**src/rtl/regfile_mp_pkg.sv**
```systemverilog
// Shared constants and FSM encoding for the multi-port register file.
package regfile_mp_pkg;

  localparam int unsigned DefXlen  = 32;
  localparam int unsigned DefNregs = 32;
  localparam int unsigned DefNrd   = 2;
  localparam int unsigned DefNwr   = 2;
  localparam int unsigned DefSpIdx = 2;
  localparam logic [31:0] DefSpInit = 32'h0200_0000;

  typedef enum logic {
    RfInit  = 1'b0,
    RfReady = 1'b1
  } rf_state_e;

endpackage

```
**src/rtl/regfile_mp_scoreboard.sv**
```systemverilog
// Per-register pending-write bits; an issue on the same edge as a write-back wins.
module regfile_mp_scoreboard #(
  parameter int unsigned NREGS = 32,
  parameter int unsigned NWR   = 2,
  parameter int unsigned AW    = $clog2(NREGS)
) (
  input  logic              clk_i,
  input  logic              rst_ni,
  input  logic              ready_i,
  input  logic              issue_vld_i,
  input  logic [AW-1:0]     issue_rd_i,
  input  logic [NWR-1:0]    we_i,
  input  logic [NWR*AW-1:0] wr_addr_i,
  output logic [NREGS-1:0]  busy_o
);

  logic [NREGS-1:0] busy_d, busy_q;

  always_comb begin
    busy_d = busy_q;
    if (ready_i) begin
      for (int p = 0; p < NWR; p++) begin
        if (we_i[p]) busy_d[wr_addr_i[p*AW +: AW]] = 1'b0;
      end
      if (issue_vld_i) busy_d[issue_rd_i] = 1'b1;
    end
    busy_d[0] = 1'b0;
  end

  always_ff @(posedge clk_i) begin
    if (!rst_ni) busy_q <= '0;
    else         busy_q <= busy_d;
  end

  assign busy_o = busy_q;

endmodule

```
**src/rtl/regfile_mp.sv**
```systemverilog
// Multi-port register file: NRD async reads with write forwarding, NWR sync writes, init sweep.
// Optional scoreboard enabled by defining REGFILE_SCOREBOARD_EN.
module regfile_mp
  import regfile_mp_pkg::*;
#(
  parameter int unsigned      XLEN    = DefXlen,
  parameter int unsigned      NREGS   = DefNregs,
  parameter int unsigned      NRD     = DefNrd,
  parameter int unsigned      NWR     = DefNwr,
  parameter int unsigned      SP_IDX  = DefSpIdx,
  parameter logic [XLEN-1:0]  SP_INIT = XLEN'(DefSpInit),
  localparam int unsigned     AW      = $clog2(NREGS)
) (
  input  logic                clk,
  input  logic                rst_n,
  input  logic [NRD*AW-1:0]   rd_addr,
  output logic [NRD*XLEN-1:0] rd_data,
  input  logic [NWR-1:0]      we,
  input  logic [NWR*AW-1:0]   wr_addr,
  input  logic [NWR*XLEN-1:0] wr_data,
  output logic                init_done,
  input  logic                issue_vld,
  input  logic [AW-1:0]       issue_rd,
  output logic [NREGS-1:0]    busy
);

  rf_state_e       state_q;
  logic [AW:0]     idx_q;
  logic            init_done_q;
  logic [XLEN-1:0] regs_q [NREGS];
  logic            ready;

  assign ready     = (state_q == RfReady);
  assign init_done = init_done_q;

  always_ff @(posedge clk) begin
    if (!rst_n) begin
      state_q     <= RfInit;
      idx_q       <= '0;
      init_done_q <= 1'b0;
    end else begin
      unique case (state_q)
        RfInit: begin
          idx_q <= idx_q + 1'b1;
          if (idx_q == (AW+1)'(NREGS - 1)) begin
            state_q     <= RfReady;
            init_done_q <= 1'b1;
          end
        end
        RfReady: begin
        end
        default: state_q <= RfInit;
      endcase
    end
  end

  // No reset on the array itself so it can map to LUTRAM; the sweep initialises it.
  always_ff @(posedge clk) begin
    if (rst_n) begin
      if (state_q == RfInit) begin
        regs_q[idx_q[AW-1:0]] <= (idx_q[AW-1:0] == AW'(SP_IDX)) ? SP_INIT : '0;
      end else begin
        // Later ports overwrite earlier ones, so the youngest write wins.
        for (int p = 0; p < NWR; p++) begin
          if (we[p] && wr_addr[p*AW +: AW] != '0) begin
            regs_q[wr_addr[p*AW +: AW]] <= wr_data[p*XLEN +: XLEN];
          end
        end
      end
    end
  end

  for (genvar k = 0; k < NRD; k++) begin : g_rd
    logic [AW-1:0]   ra;
    logic [XLEN-1:0] fwd;

    assign ra = rd_addr[k*AW +: AW];

    always_comb begin
      fwd = regs_q[ra];
      for (int p = 0; p < NWR; p++) begin
        if (we[p] && wr_addr[p*AW +: AW] == ra) fwd = wr_data[p*XLEN +: XLEN];
      end
    end

    assign rd_data[k*XLEN +: XLEN] = (ready && ra != '0) ? fwd : '0;
  end

`ifdef REGFILE_SCOREBOARD_EN
  regfile_mp_scoreboard #(
    .NREGS (NREGS),
    .NWR   (NWR),
    .AW    (AW)
  ) u_scoreboard (
    .clk_i       (clk),
    .rst_ni      (rst_n),
    .ready_i     (ready),
    .issue_vld_i (issue_vld),
    .issue_rd_i  (issue_rd),
    .we_i        (we),
    .wr_addr_i   (wr_addr),
    .busy_o      (busy)
  );
`else
  logic unused_issue;
  assign unused_issue = ^{issue_vld, issue_rd};
  assign busy         = '0;
`endif

endmodule

```
**config.mk**
```make
export PLATFORM = ihp-sg13g2
export DESIGN_NAME = regfile_mp
export DESIGN_NICKNAME = d
export VERILOG_FILES = /design/src/rtl/regfile_mp_pkg.sv /design/src/rtl/regfile_mp_scoreboard.sv /design/src/rtl/regfile_mp.sv
export SDC_FILE = /design/constraint.sdc
export NUM_CORES = 2
export LEC_CHECK = 0
export ABC_AREA = 1
export BUFFER_PORTS_ARGS = -buffer_cell sg13g2_buf_2
export CORE_MARGIN = 35
export CORE_UTILIZATION = 61
export DETAILED_ROUTE_END_ITERATION = 8
export GPL_ROUTABILITY_DRIVEN = 0
export PLACE_DENSITY = 0.76
export SLEW_MARGIN = 20
export SYNTH_ARGS = -nofsm -noshare
export SYNTH_HDL_FRONTEND = slang
export SYNTH_SLANG_ARGS = --single-unit
export TNS_END_PERCENT = 10
```
**constraint.sdc**
```tcl
create_clock -name clk -period 3.7 [get_ports clk]
set_input_delay 0.37 -clock clk [delete_from_list [all_inputs] [get_ports clk]]
set_output_delay 0.37 -clock clk [all_outputs]
set_load 0.01 [all_outputs]
```
Yosys cells after proc, flatten, opt, wreduce, memory -nomap -nowiden
Memory sizes are Yosys's and may differ from the RTL's.
Index checks and enable logic that the tools add are counted.
{"block": "totals", "regBits": 8, "wordCells": 49, "output_inout_bits": 97, "memories": 1, "inputBits": 94, "ramBits": 1024}
{"block": "classes", "add_sub_neg": 1, "eq_ne": 6, "reduce_logical": 14, "bitwise_logic": 1, "mux": 23}
{"memory": "regs_q", "words": 32, "width": 32, "read_ports": 2, "rd_ports_with_merged_regs": 0, "write_ports": 2, "line_no": "regfile_mp.sv:30", "source": "logic [XLEN-1:0] regs_q [NREGS];"}
{"op": "32-bit two-way mux", "count": 7}
{"op": "32-bit OR reduction", "count": 1}
{"op": "26-bit two-way mux", "count": 1}
{"op": "5-bit equality test", "count": 4}
{"op": "5-bit nonzero test", "count": 4}
{"op": "1-bit two-way mux", "count": 14}
{"op": "1-bit logical AND", "count": 8}
{"op": "6-bit by 1-bit adder with 6-bit output (second input constant)", "count": 1}
{"op": "6-bit by 5-bit equality test with 1-bit output (second input constant)", "count": 1}
{"op": "5-bit by 2-bit equality test with 1-bit output (second input constant)", "count": 1}
{"op": "5-bit two-way mux", "count": 1}
{"op": "2-bit AND reduction", "count": 1}
{"op": "1-bit NOT", "count": 1}

Longest topological paths before layout
{"block": "depth", "word_depth": 8, "depth_mapped": 18}

Least setup slack after synthesis
Ideal clock, no wire load.
{"block": "synth_path", "path_kind": "input to register", "from": "input port rst_n", "to": "memory regs_q[17][10] (netlist name)", "path_stages": 16, "setup_ns": 0.118, "path_slack_ns": 1.993, "t_required_ns": 3.582, "n_path_buf": 6, "arrival_ns": 1.589, "path_cell_list": "buf_8 > inv_16 > nor3_2 > nand2_2 > buf_8 > o21ai_1 > buf_8 > inv_8 > nor2_2 > nand2_2 > buf_4 > nand2_2 > buf_8 > buf_16 > nand2_2 > nand2_2"}
{"element": "start: declaration", "line_no": "regfile_mp.sv:15", "source": "input logic rst_n,"}
{"element": "end: declaration", "line_no": "regfile_mp.sv:30"}

Worst setup path after layout
{"block": "layout_path", "from": "input port rd_addr[0]", "to": "output port rd_data[29]"}
{"block": "layout_between", "elab_chain_len": 5}
{"element": "start: declaration", "line_no": "regfile_mp.sv:16", "source": "input logic [NRD*AW-1:0] rd_addr,"}
{"element": "parallel branches: the longest is 4 deep, another holds memory 32 x 32 bit"}
{"element": "32-bit two-way mux *", "line_no": "regfile_mp.sv:86", "source": "assign rd_data[k*XLEN +: XLEN] = (ready && ra != '0) ? fwd : '0;"}
{"element": "end: declaration", "line_no": "regfile_mp.sv:17", "source": "output logic [NRD*XLEN-1:0] rd_data,"}
Every way passes the cells marked *.

==> results.md <==
- Avg Cell Area, Syn: between 10 and 15 um2
- CP startpoint: rd_addr[0]
- Metal3 Wirelength: 175000 um
- GRT Total Usage: around 17%
- Max-fanout violation count: 1
- Effective utilization at floorplan: between 60% and 70%
- Failing checks: max-fanout violations
- Row Count: ~130
- Worst setup SP type: input port
- Most frequent cells in the layout: nand2_1 (3592), nand3_1 (2277), buf_1 (1618), nand2_2 (1107)
- Setup Fix Bufs, Post-CTS: 0
- Synthesized area: between 150000 and 200000 um2
- CTS clock-pin slew for the worst setup and hold paths: ~20 ps
- Area Growth Syn to Fin: 9.03%
- Crit-path most repeated cell: buf_1
- Antenna Cells: 0
- Max IR drop VDD: between 0.008 and 0.009 V
- Vias after detailed routing: approximately 93000
- Final worst slack: 430 ps
- Commonest non-fill, non-tap cell in the layout: nand2_1
- Placed insts: around 14000
- PwrDens: between 150 and 200 nW/um2
- Post-synthesis instance total: roughly 13000
- Sw frac: between 10% and 20%
- Min-Delay Path Class: input port to register
- Port bufs: 152
- Final Max Slew Viols: 0
- # resized after CTS: 0
- DIE HEIGHT: 571 um
- CP required: around 3300 ps
- IO Pins: around 190
- Metal4 routed WL: between 80000 and 90000 um
- Wire length per cell: roughly 31 um
- Global-route wire length before repair: 647000 um
- Worst slew margin: about 67%
- F_max: between 300 and 400 MHz
- Min-delay src: wr_data[59]
- CTS sink count: roughly 1000
- H-tree lvl count: 5
- DP Wirelength: 375000 um
- CP Class: input port to output pin
- Crit path cell chain: buf_2 -> buf_4 -> buf_1 -> buf_1 -> buf_1 -> buf_1 -> buf_1 -> buf_1 -> nand2_1 -> nand3_1 -> nand3_1 -> nand2_1 -> nor2b_1 -> nand2_1 -> nand3_1 -> a21oi_1 -> buf_2
- Ys Warns: 1
- Finish-stage setup viols: 0
- Post-synth top flop: dfrbpq_1
- Status: finished, violations left
- # DRC: 0
- Setup TNS: 0 ps
- Power consumption: roughly 28000 uW
- Critical Path Fanout Max: 8
- Worst skew pair latency: 430 ps
- Critical-path cell with the highest stage delay: buf_1
- NetSw: approximately 5100 uW
- Hold Vio Cnt, Final: 0
- Final WL: about 450000 um
- Largest net degree at the start of global routing: 17
- Die ar.: about 330000 um2
- Seq/Total Area, Yosys: around a third
- Max-cap viol count: 0
- RSZ-0062 raised after global routing: false
- TritonCTS clock tree: built
- Max clock buf depth: 4
- Pre-CTS setup slack: about 500 ps
- Worst slew pin tran: approximately 830 ps
- Core Area: between 200000 and 250000 um2
- Final ANT Viol Nets: 0
- Crit end category: output pin
- Min Hold Slack: roughly 250 ps
- Chip width: approximately 570 um
- #FFs+latches synth: just over 1000
- # hold bufs at CTS: 0
- Pre-antenna DRT Iters: 5
- R2r startpoint: ready
- Antenna violations before repair: 7
- Layout Skew: approximately 11 ps
- CTS root buf: buf_16
- Worst path max stage delay: between 200 and 300 ps
- LEAKAGE: 5.85 uW
- Total CTS buffers: roughly 180
- Nets@finish: between 10000 and 15000
- GRT overflow: 0
- Layout cell share with drive strength beyond 1: between 10% and 20%
- Int Power: about 23000 uW
- Number of well taps: 0
- DR vias/cell: around 6.3
- Tcrit/Tclk final: between 80% and 90%
- Count of non-filler cells in the finished layout: 14600
- Flop pwr share: between 50 and 60%
- Metal2 wire length: slightly below 200000 um
- Critical Path AT: about 2900 ps
- Synth unique cells: 33
- Number of global-route vias before repair: around 85000
- Clock group share of total power: about two fifths
- Min cycle time layout: about 3300 ps
- Initial DRC Count: roughly 8700
- Logic pwr share: under 10%
==> worst max-delay path: cells and delay by family <==
family          cells  cell delay [ps]
compound gates      1              150
buf+inv             9             1700
simple gates        7              670
==> metal layers <==
metal	vias up	GRT usage (%)	part of all wire [%]
Metal5	-	0.0986	0.39
Metal2	42100	39.5	43
Metal1	44000	-	-
Metal3	6304	23.7	39
Metal4	191	6.86	18
==> worst paths after layout <==
path	end	slack, ps	cells past startpoint
setup reg to reg	regs_q[20][29]	830	13
hold reg to reg	regs_q[0][0]	290	2
hold / removal	regs_q[12][27]	250	5
setup / recovery	rd_data[29]	430	17
==> per-stage QoR <==
stage / area, um2 / utilization (%)
after CTS: 167000 / 67.3
after detailed placement: 159000 / 64.0
after global routing: 167000 / 67.3
after global placement: 159000 / 64.0
final: 167000 / 67.3
after floorplan: 161000 / -
==> cell usage after synthesis, drive strengths merged, types with 2 or more instances <==
library cell | number | share of area [%]
nand3 | 2277 | 14
nor2 | 868 | 4.1
buf | 1328 | 11
nor3 | 11 | 0.070
nor2b | 51 | 0.31
nand3b | 15 | 0.12
nand4 | 2 | 0.014
inv | 832 | 3.0
nand2 | 4699 | 25
xor2 | 5 | 0.047
o21ai | 779 | 4.6
xnor2 | 4 | 0.038
a21oi | 802 | 4.8
a221oi | 2 | 0.019
dfrbpq | 1032 | 33
nand2b | 102 | 0.60
==> sequential cells by signal, indices dropped and copies added, names as in the netlist <==
signal,cells
init_done,1
idx_q,6
ready,1
regs_q,1024
==> power by group through the flow <==
stage	combinational, uW	clock, uW	sequential (uW)
CTS	1870	10700	15200
floorplan	1220	0	15300
global route	2110	11100	15200
detailed placement	1860	0	15300
finish	1950	10700	15200
global placement	1810	0	15300
==> logic make-up after synthesis <==
family                    share of synthesized area (%)
AOI/OAI and AO/OA                                  9.40
muxes                                            0.0119
DFF                                                33.0
and+or+nand+nor                                    43.7
buffers and inverters                              13.7
xor gates and xnor gates                         0.0854
other                                           0.00949
==> cell type report <==
type                            instances  area (um2)
Timing Repair Buffer                 1881       14400
Clock buffer                          179        8120
Multi-Input combinational cell       9619       81400
Sequential cell                      1032       50600
Tie cell                             1064        7720
Inverter                              832        4650
Fill cell                           13100       81100
Note: power is estimated with default switching activity, not from simulation.
